<file path="src/rtl/fast_cmd_pkg.sv">
// Shared fast-command symbol codes and sizing helpers for the fast-command link.
package fast_cmd_pkg;

    localparam int         FC_SYM_W      = 8;
    localparam logic [7:0] FC_IDLE       = 8'hF0;
    localparam logic [7:0] FC_LINK_RESET = 8'h33;
    localparam logic [7:0] FC_BCR        = 8'h5A;
    localparam logic [7:0] FC_QINJ       = 8'h69;
    localparam logic [7:0] FC_L1A        = 8'h96;

    // Width of a counter holding 0..n-1, never narrower than one bit.
    function automatic int fc_cnt_w(input int n);
        if (n <= 2) begin
            return 1;
        end else begin
            return $clog2(n);
        end
    endfunction

endpackage

</file>
<file path="src/rtl/fast_cmd_fifo.sv">
// Command queue for the fast-command transmitter: DEPTH x 8 synchronous FIFO
// with registered head, full and empty flags.
module fast_cmd_fifo
    import fast_cmd_pkg::*;
#(
    parameter int DEPTH = 4
) (
    input  logic                       clk,
    input  logic                       rst,
    input  logic                       push,
    input  logic [7:0]                 push_data,
    input  logic                       pop,
    output logic                       full,
    output logic                       empty,
    output logic [$clog2(DEPTH+1)-1:0] level,
    output logic [7:0]                 head
);

    localparam int AW = fc_cnt_w(DEPTH);
    localparam int LW = $clog2(DEPTH + 1);
    localparam logic [LW-1:0] LVL_FULL = LW'(DEPTH);

    logic [7:0]    mem_q [DEPTH];
    logic [7:0]    mem_d [DEPTH];
    logic [AW-1:0] wr_q, wr_d, rd_q, rd_d;
    logic [LW-1:0] cnt_q, cnt_d;
    logic [7:0]    head_q, head_d;
    logic          full_q, full_d, empty_q, empty_d;
    logic          push_ok_s, pop_ok_s;

    assign push_ok_s = push && !full_q;
    assign pop_ok_s  = pop && !empty_q;

    // Next-state of storage, pointers, occupancy and the head that follows them.
    always_comb begin
        mem_d = mem_q;
        wr_d  = wr_q;
        rd_d  = rd_q;
        cnt_d = cnt_q;
        if (push_ok_s) begin
            mem_d[wr_q] = push_data;
            wr_d        = wr_q + AW'(1);
        end else begin
            wr_d = wr_q;
        end
        if (pop_ok_s) begin
            rd_d = rd_q + AW'(1);
        end else begin
            rd_d = rd_q;
        end
        case ({push_ok_s, pop_ok_s})
            2'b10:   cnt_d = cnt_q + LW'(1);
            2'b01:   cnt_d = cnt_q - LW'(1);
            default: cnt_d = cnt_q;
        endcase
        // Reading from mem_d lets a push into an empty slot become the head directly.
        head_d  = mem_d[rd_d];
        full_d  = (cnt_d == LVL_FULL);
        empty_d = (cnt_d == {LW{1'b0}});
    end

    // Queue state registers.
    always_ff @(posedge clk or posedge rst) begin
        if (rst) begin
            mem_q   <= '{default: 8'h00};
            wr_q    <= {AW{1'b0}};
            rd_q    <= {AW{1'b0}};
            cnt_q   <= {LW{1'b0}};
            head_q  <= 8'h00;
            full_q  <= 1'b0;
            empty_q <= 1'b1;
        end else begin
            mem_q   <= mem_d;
            wr_q    <= wr_d;
            rd_q    <= rd_d;
            cnt_q   <= cnt_d;
            head_q  <= head_d;
            full_q  <= full_d;
            empty_q <= empty_d;
        end
    end

    assign full  = full_q;
    assign empty = empty_q;
    assign level = cnt_q;
    assign head  = head_q;

endmodule

</file>
<file path="src/rtl/fast_cmd_tx.sv">
// Fast-command transmitter: queues 8-bit symbols and serialises them MSB-first,
// IDLE when empty. Optional periodic BCR insertion with macro FC_TX_AUTO_BCR_EN.
module fast_cmd_tx
    import fast_cmd_pkg::*;
#(
    parameter int CLK_PER_BIT = 4,
    parameter int FIFO_DEPTH  = 4,
    parameter int ORBIT_LEN   = 3564
) (
    input  logic                            clk1280,
    input  logic                            rst,
    input  logic                            cmd_valid,
    input  logic [7:0]                      cmd_code,
    output logic                            cmd_ready,
    output logic [$clog2(FIFO_DEPTH+1)-1:0] fifo_level,
    output logic                            fc_serial_out,
    output logic                            sym_start
);

    localparam int PW = fc_cnt_w(CLK_PER_BIT);
    localparam logic [PW-1:0] PH_LAST = PW'(CLK_PER_BIT - 1);

    if (CLK_PER_BIT < 1 || FIFO_DEPTH < 2 || (FIFO_DEPTH & (FIFO_DEPTH - 1)) != 0 ||
        ORBIT_LEN < 1 || ORBIT_LEN > 4096) begin : g_bad_cfg
        $error("fast_cmd_tx: illegal parameter set");
    end

    logic [PW-1:0] phase_q, phase_d;
    logic [2:0]    bit_q, bit_d;
    logic [7:0]    shift_q, shift_d;
    logic          sym_start_q, sym_start_d;
    logic          boundary_s, bcr_slot_s, push_s, pop_s;
    logic          fifo_full_s, fifo_empty_s;
    logic [7:0]    fifo_head_s;

    assign boundary_s = (bit_q == 3'd7) && (phase_q == PH_LAST);
    assign push_s     = cmd_valid && !fifo_full_s;
    assign pop_s      = boundary_s && !fifo_empty_s && !bcr_slot_s;

    fast_cmd_fifo #(
        .DEPTH (FIFO_DEPTH)
    ) u_fifo (
        .clk       (clk1280),
        .rst       (rst),
        .push      (push_s),
        .push_data (cmd_code),
        .pop       (pop_s),
        .full      (fifo_full_s),
        .empty     (fifo_empty_s),
        .level     (fifo_level),
        .head      (fifo_head_s)
    );

`ifdef FC_TX_AUTO_BCR_EN
    localparam logic [11:0] ORBIT_LAST = 12'(ORBIT_LEN - 1);
    logic [11:0] orbit_q, orbit_d;

    // Orbit position advances once per symbol; the wrap slot carries BCR.
    always_comb begin
        orbit_d = orbit_q;
        if (boundary_s) begin
            orbit_d = (orbit_q == ORBIT_LAST) ? 12'd0 : orbit_q + 12'd1;
        end else begin
            orbit_d = orbit_q;
        end
    end

    // Orbit counter register.
    always_ff @(posedge clk1280 or posedge rst) begin
        if (rst) begin
            orbit_q <= 12'd0;
        end else begin
            orbit_q <= orbit_d;
        end
    end

    assign bcr_slot_s = boundary_s && (orbit_q == ORBIT_LAST);
`else
    assign bcr_slot_s = 1'b0;
`endif

    // Bit timing, symbol load mux and shifter.
    always_comb begin
        phase_d     = phase_q;
        bit_d       = bit_q;
        shift_d     = shift_q;
        sym_start_d = 1'b0;
        if (boundary_s) begin
            phase_d     = {PW{1'b0}};
            bit_d       = 3'd0;
            sym_start_d = 1'b1;
            if (bcr_slot_s) begin
                shift_d = FC_BCR;
            end else if (!fifo_empty_s) begin
                shift_d = fifo_head_s;
            end else begin
                shift_d = FC_IDLE;
            end
        end else if (phase_q == PH_LAST) begin
            phase_d = {PW{1'b0}};
            bit_d   = bit_q + 3'd1;
            shift_d = {shift_q[6:0], 1'b0};
        end else begin
            phase_d = phase_q + PW'(1);
        end
    end

    // Serialiser state; shift_q[7] is the registered line output.
    always_ff @(posedge clk1280 or posedge rst) begin
        if (rst) begin
            phase_q     <= {PW{1'b0}};
            bit_q       <= 3'd0;
            shift_q     <= FC_IDLE;
            sym_start_q <= 1'b0;
        end else begin
            phase_q     <= phase_d;
            bit_q       <= bit_d;
            shift_q     <= shift_d;
            sym_start_q <= sym_start_d;
        end
    end

    assign fc_serial_out = shift_q[7];
    assign sym_start     = sym_start_q;
    assign cmd_ready     = !fifo_full_s;

endmodule
</file>
<file path="config.mk">
export PLATFORM = ihp-sg13g2
export DESIGN_NAME = fast_cmd_tx
export DESIGN_NICKNAME = d
export VERILOG_FILES = /design/src/rtl/fast_cmd_pkg.sv /design/src/rtl/fast_cmd_fifo.sv /design/src/rtl/fast_cmd_tx.sv
export SDC_FILE = /design/constraint.sdc
export NUM_CORES = 1
export LEC_CHECK = 0
export BUFFER_PORTS_ARGS = -buffer_cell sg13g2_buf_2
export CAP_MARGIN = 25
export CORE_MARGIN = 20
export CORE_UTILIZATION = 37
export CTS_CLUSTER_SIZE = 8
export DETAILED_ROUTE_END_ITERATION = 8
export PLACE_DENSITY = 0.54
export SYNTH_ARGS = -nofsm -noshare
export SYNTH_HDL_FRONTEND = slang
export SYNTH_SLANG_ARGS = --single-unit
</file>
<file path="constraint.sdc">
create_clock -name clk1280 -period 5.02 [get_ports clk1280]
set_input_delay 1.255 -clock clk1280 [delete_from_list [all_inputs] [get_ports clk1280]]
set_output_delay 1.255 -clock clk1280 [all_outputs]
set_load 0.005 [all_outputs]
</file>
==> results of run 1 <==
## final cells by class
class / instances / area, sq um
clock buffers: 17 / 392
clock inverters: 1 / 5.44
fillers: 721 / 7080
inverters: 17 / 92.5
multi-input cells: 106 / 1600
flip-flops and latches: 63 / 3090
repair buffers: 32 / 261
## critical path, cell delays in order
cell            delay (ps)
sg13g2_buf_2            60
sg13g2_nor2b_1         140
sg13g2_nand3_1         520
sg13g2_mux2_1          250
sg13g2_mux4_1          200
## cells in the mapped netlist (3+ instances only)
| cell type | count | share of area [%] |
|---|---|---|
| sg13g2_inv_1 | 17 | 1.9 |
| sg13g2_nand2b_1 | 5 | 0.93 |
| sg13g2_a22oi_1 | 10 | 2.2 |
| sg13g2_nor2_2 | 3 | 0.67 |
| sg13g2_nor2_1 | 3 | 0.45 |
| sg13g2_o21ai_1 | 7 | 1.3 |
| sg13g2_and2_1 | 3 | 0.56 |
| sg13g2_mux4_1 | 8 | 6.3 |
| sg13g2_buf_2 | 3 | 0.56 |
| sg13g2_nand3_1 | 4 | 0.75 |
| sg13g2_nand2_1 | 4 | 0.60 |
| sg13g2_xor2_1 | 3 | 0.90 |
| sg13g2_buf_1 | 3 | 0.45 |
| sg13g2_dfrbpq_1 | 63 | 64 |
| sg13g2_mux2_1 | 34 | 13 |
| sg13g2_xnor2_1 | 8 | 2.4 |
## routing by layer
metal	vias to the layer above	track usage, %	share of wire, %
Metal5	-	0	0
Metal4	0	0	0.35
Metal3	8	6.77	45
Metal2	696	10.5	55
Metal1	828	-	-
## state kept, by name, summed over array words and instances (netlist names)
| signal | cells |
|---|---|
| shift_q | 8 |
| u_fifo.level | 3 |
| sym_start | 1 |
| u_fifo.head | 8 |
| phase_q | 2 |
| u_fifo.rd_q | 2 |
| bit_q | 3 |
| u_fifo.empty | 1 |
| u_fifo.full | 1 |
| u_fifo.wr_q | 2 |
| u_fifo.mem_q | 32 |
## stage by stage
step | util, % | setup slack (ps) | hold slack, ps | std cells
3_5_place_dp | 40.3 | 2480 | 282 | 218
5_1_grt | 43.5 | 2750 | 300 | 236
6_report | 43.5 | 2800 | 284 | 236
4_1_cts | 43.5 | 2820 | 283 | 236
2_1_floorplan | - | 2450 | 261 | 193
3_3_place_gp | 40.3 | 2480 | 274 | 218
## power breakdown
group	internal, mW	switching [mW]	total (mW)
registers	0.964	0.0482	1.01
logic	0.200	0.127	0.327
clock network	0.240	0.133	0.373
## kinds of logic (layout without fill, tap and decap cells)
kind of cell	after synthesis	after routing	synth area share (%)
flops	63	63	63.6
buf+inv	24	67	3.40
mux	42	42	19.0
simple gates	33	33	6.50
compound gates	20	20	4.25
xor+xnor	11	11	3.29
## path summary, 6_finish.rpt
path | end | slack, ps | cells past startpoint
worst max-delay path | u_fifo.head[1] | 2800 | 5
min in group asynchronous | u_fifo.level[2] | 1180 | 2
worst max register to register | u_fifo.head[5] | 3550 | 5
max in group asynchronous | u_fifo.mem_q[16] | 2920 | 6
worst min register to register | shift_q[3] | 280 | 2
worst min-delay path | shift_q[3] | 280 | 2
==> run metrics, run 1 <==
Slew Viols, Final 0; initial core utilization 38.8%; fraction of the cycle the final worst path needs 44.2%; hold buffers post-CTS 0; count of final setup violators 0; share of post-route cells with drive strength above 1 15.7%; maximum fanout encountered on the critical timing path 8; fin crit period 2220 ps; Worst Min Path Start u_fifo.head[3]; maximum buffer depth of the clock tree 2; crit path from cmd_valid; detailed-route wire length per cell 28.7 um; WL Metal4 24 um; transition at the pin with the smallest max-transition slack 596 ps; class of the worst hold path reg -> reg; maximum operating frequency 451 MHz; RePlAce Congestion 0.475; post-CTS setup-driven buffer insertion count 0; total of flip-flops plus latches after synthesis 63; Final Net Count 248; deepest level of the CTS H-tree 4; leakage power total 479 nW; total length of routed Metal3 wires 3050 um; ports placed on the boundary 17; pins over their fanout limit 1; clock transition at the registers of the reported paths 30 ps; worst reg2reg path startpoint bit_q[0]; start-to-end type of the worst setup path in -> reg; power density over the cells 315 nW/um^2; number of buffers created by CTS 17; category of the worst setup path launch point primary input; warnings from Yosys 1; pin count of the biggest net entering global routing 17; number of rows in the core area 29; run status finished, violations left; failing checks fanout limit; max capacitance violation total 0; TritonCTS clock tree done; number of sinks on the clock net 63; clock insertion delay at the later pin of the skew report 330 ps; antenna diode count 0; setup total negative slack 0 ps; die span in y 155 um; Max VDD drop 2.68 mV; Slew HR 76.2%; post-route standard cell area excluding fillers 5440 sq um; data arrival time at the worst-slack endpoint 2420 ps; Crit path required time 5220 ps; post-synthesis instance area 4860 sq um; main flop type after synthesis sg13g2_dfrbpq_1; layout-stage area growth over the synthesis result 12.1%; floorplan die width 155 um; Post-Route WL 6770 um; routed via count divided by cell count 6.49; CTS root buffer sg13g2_buf_4; vias after detailed routing 1532; input/output buffers 16; vias in the first global route 1636; commonest non-fill, non-tap cell in the layout sg13g2_dfrbpq_1; RSZ-0062 raised after global routing false; TAP cells 0; antenna violations before repair 0; placeable core region 12500 sq um; first-pass GRT wire length 10700 um; Synth Net Count 204; Seq/Total Area, Yosys 63.6%; Antenna Nets Post-Route 0; Final Power 1.71 mW; overall track demand over capacity in global routing 4.22%; drt drc 0; Die Outline Area 23900 sq um; number of DRC markers in iteration 0 46; post-route clock skew 3.18 ps; total cell area at the placement stage 5040 sq um; Final Hold Viols 0; first-pass iteration count of the detailed router 4; kind of end point of the critical path flop; post-CTS sizing 0; number of different library cells in the post-synthesis netlist 27; commonest cells after routing, fill and taps aside 63 x sg13g2_dfrbpq_1, 34 x sg13g2_mux2_1, 18 x sg13g2_inv_1; HPWL Detailed 4590 um; synthesized netlist cell count 193; aggregate global routing overflow 0; Metal2 WL 3690 um; mean cell area of the mapped netlist 25.2 sq um
Power figures use the tool's default switching activity.
==> inputs of run 2 (changes only) <==
Clock period 5.02 ns to 2.3 ns, I/O delays scaled along.
==> run 2 against run 1 <==
Against the previous run: the run still ends with fanout limit unresolved; sequential power up 120%; die area unchanged; routed wire length up 2.3%; utilization up 0.32 points; critical path depth unchanged; clock-buffer cell count unchanged; design area up 0.73%.
==> run metrics, run 2 (synthesized netlist as in run 1, its figures left out) <==
first-pass GRT wire length 11000 um (+3.2%); TAP cells 0 (unchanged); number of rows in the core area 29 (unchanged); aggregate global routing overflow 0 (unchanged); Slew Viols, Final 0 (unchanged); power density over the cells 681 nW/um^2 (+120%); deepest level of the CTS H-tree 4 (unchanged); kind of end point of the critical path flop; commonest non-fill, non-tap cell in the layout sg13g2_dfrbpq_1; combinational share of power 19.1% (about the same); failing checks fanout limit; pin count of the biggest net entering global routing 17 (unchanged); reg-to-reg slack, setup 630 ps (-2920 ps); max capacitance violation total 0 (unchanged); transition at the pin with the smallest max-transition slack 471 ps (-126 ps); data arrival time at the worst-slack endpoint 1880 ps (-540 ps); vias after detailed routing 1586 (+3.5%); clock transition at the registers of the reported paths 30 ps (about the same); layout-stage area growth over the synthesis result 12.9%; Slew HR 81.2% (+5.0 points); fin crit period 1670 ps; initial core utilization 38.8% (unchanged); Seq. cell area 3090 sq um (unchanged); Post-Route WL 6920 um (+2.3%); number of DRC markers in iteration 0 63 (+37%); switching power of the nets 669 uW (+120%); RePlAce Congestion 0.464 (-2.4%); routed via count divided by cell count 6.58 (+1.4%); share of post-route cells with drive strength above 1 16.2% (+0.50 points); max reg flops 32 (unchanged); clock insertion delay at the later pin of the skew report 330 ps (about the same); antenna diode count 0 (unchanged); portion of total power attributed to sequential cells 59.1% (about the same); number of fill cells in the layout 719 (-0.28%); area of combinational cells with multiple inputs 1600 sq um (unchanged); Crit path required time 2510 ps (-2710 ps); pins over their fanout limit 1 (unchanged); Die Outline Area 23900 sq um (unchanged); switching fraction of total power 17.9% (-0.088 points); instance count after placement with tap cells included 223 (+2.3%); part of the total power dissipated in the clock network 21.7% (about the same); leakage power total 478 nW (-0.19%); Final Net Count 253 (+2.0%); detailed-route wire length per cell 28.7 um (+0.17%); commonest cells after routing, fill and taps aside 63 x sg13g2_dfrbpq_1, 34 x sg13g2_mux2_1, 19 x sg13g2_buf_1; overall track demand over capacity in global routing 4.38% (+0.16 points); count of final setup violators 0 (unchanged); number of buffers created by CTS 17 (unchanged); fraction of the cycle the final worst path needs 72.6%; post-CTS sizing 0 (unchanged); antenna violations before repair 0 (unchanged); HPWL Detailed 4790 um (+4.4%); post-route clock skew 3.66 ps (+0.480 ps); placeable core region 12500 sq um (unchanged); Antenna Nets Post-Route 0 (unchanged); maximum fanout encountered on the critical timing path 6 (-2); Metal2 WL 3650 um (-1.1%); ports placed on the boundary 17 (unchanged); drt drc 0 (unchanged); floorplan die width 155 um (unchanged); TritonCTS clock tree done; Max VDD drop 5.90 mV (+120%); RSZ-0062 raised after global routing false; setup total negative slack 0 ps (unchanged); number of sinks on the clock net 63 (unchanged); die span in y 155 um (unchanged); Final Hold Viols 0 (unchanged); vias in the first global route 1674 (+2.3%); non-filler cells, final 241 (+2.1%); WL Metal4 125 um (+420%); start-to-end type of the worst setup path reg -> reg; post-CTS setup-driven buffer insertion count 0 (unchanged); cell-internal power 3.06 mW (+120%); class of the worst hold path reg -> reg; maximum buffer depth of the clock tree 2 (unchanged); first-pass iteration count of the detailed router 4 (unchanged); hold buffers post-CTS 0 (unchanged); run status finished, violations left; register ranked first by flip-flop count u_fifo.mem_q; total length of routed Metal3 wires 3140 um (+3.1%); input/output buffers 16 (unchanged); maximum operating frequency 599 MHz; CTS root buffer sg13g2_buf_4; category of the worst setup path launch point flop
## run 2: power groups by stage
stage          Sequential [mW]  Clock (mW)  Combinational (mW)
2_1_floorplan             2.20           0               0.583
3_3_place_gp              2.22           0               0.722
3_5_place_dp              2.23           0               0.720
4_1_cts                   2.21       0.833               0.726
5_1_grt                   2.24       0.871               0.782
6_report                  2.21       0.811               0.714
## run 2: worst max-delay path, cell delays in order (launching register included)
cell	delay [ps]
sg13g2_dfrbpq_1	230
sg13g2_nand4_1	240
sg13g2_nor2_2	100
sg13g2_xnor2_1	390
sg13g2_buf_1	300
sg13g2_mux4_1	280
## run 2: path summary, 6_finish.rpt
path,start,to,cells past startpoint
setup / recovery,bit_q[0],u_fifo.head[5],5
max in group asynchronous,rst,u_fifo.level[1],5
hold reg to reg,u_fifo.level[1],u_fifo.level[1],1
min in group asynchronous,rst,u_fifo.mem_q[12],2
setup reg to reg,bit_q[0],u_fifo.head[5],5
hold / removal,u_fifo.level[1],u_fifo.level[1],1
## run 2: through the flow
| stage | hold WS (ps) | power, mW | setup WS (ps) | cell area, sq um | util (%) |
|---|---|---|---|---|---|
| 2_1_floorplan | 261 | 2.78 | 413 | 4860 | - |
| 3_3_place_gp | 268 | 2.95 | 624 | 5080 | 40.5 |
| 3_5_place_dp | 267 | 2.95 | 635 | 5080 | 40.6 |
| 4_1_cts | 277 | 3.77 | 620 | 5480 | 43.8 |
| 5_1_grt | 301 | 3.89 | 533 | 5480 | 43.8 |
| 6_report | 275 | 3.73 | 631 | 5480 | 43.8 |
## run 2: layout make-up
class | instances | share of cell area (%)
Timing Repair Buffer | 37 | 5.49
Inverter | 17 | 1.69
Multi-Input combinational cell | 106 | 29.3
Clock buffer | 17 | 7.15
Clock inverter | 1 | 0.0993
Sequential cell | 63 | 56.3
## run 2: per-layer routing
layer	track usage [%]	up-vias	part of all wire [%]
Metal4	0	0	1.8
Metal1	-	842	-
Metal5	0	-	0
Metal3	7.09	24	45
Metal2	10.9	720	53
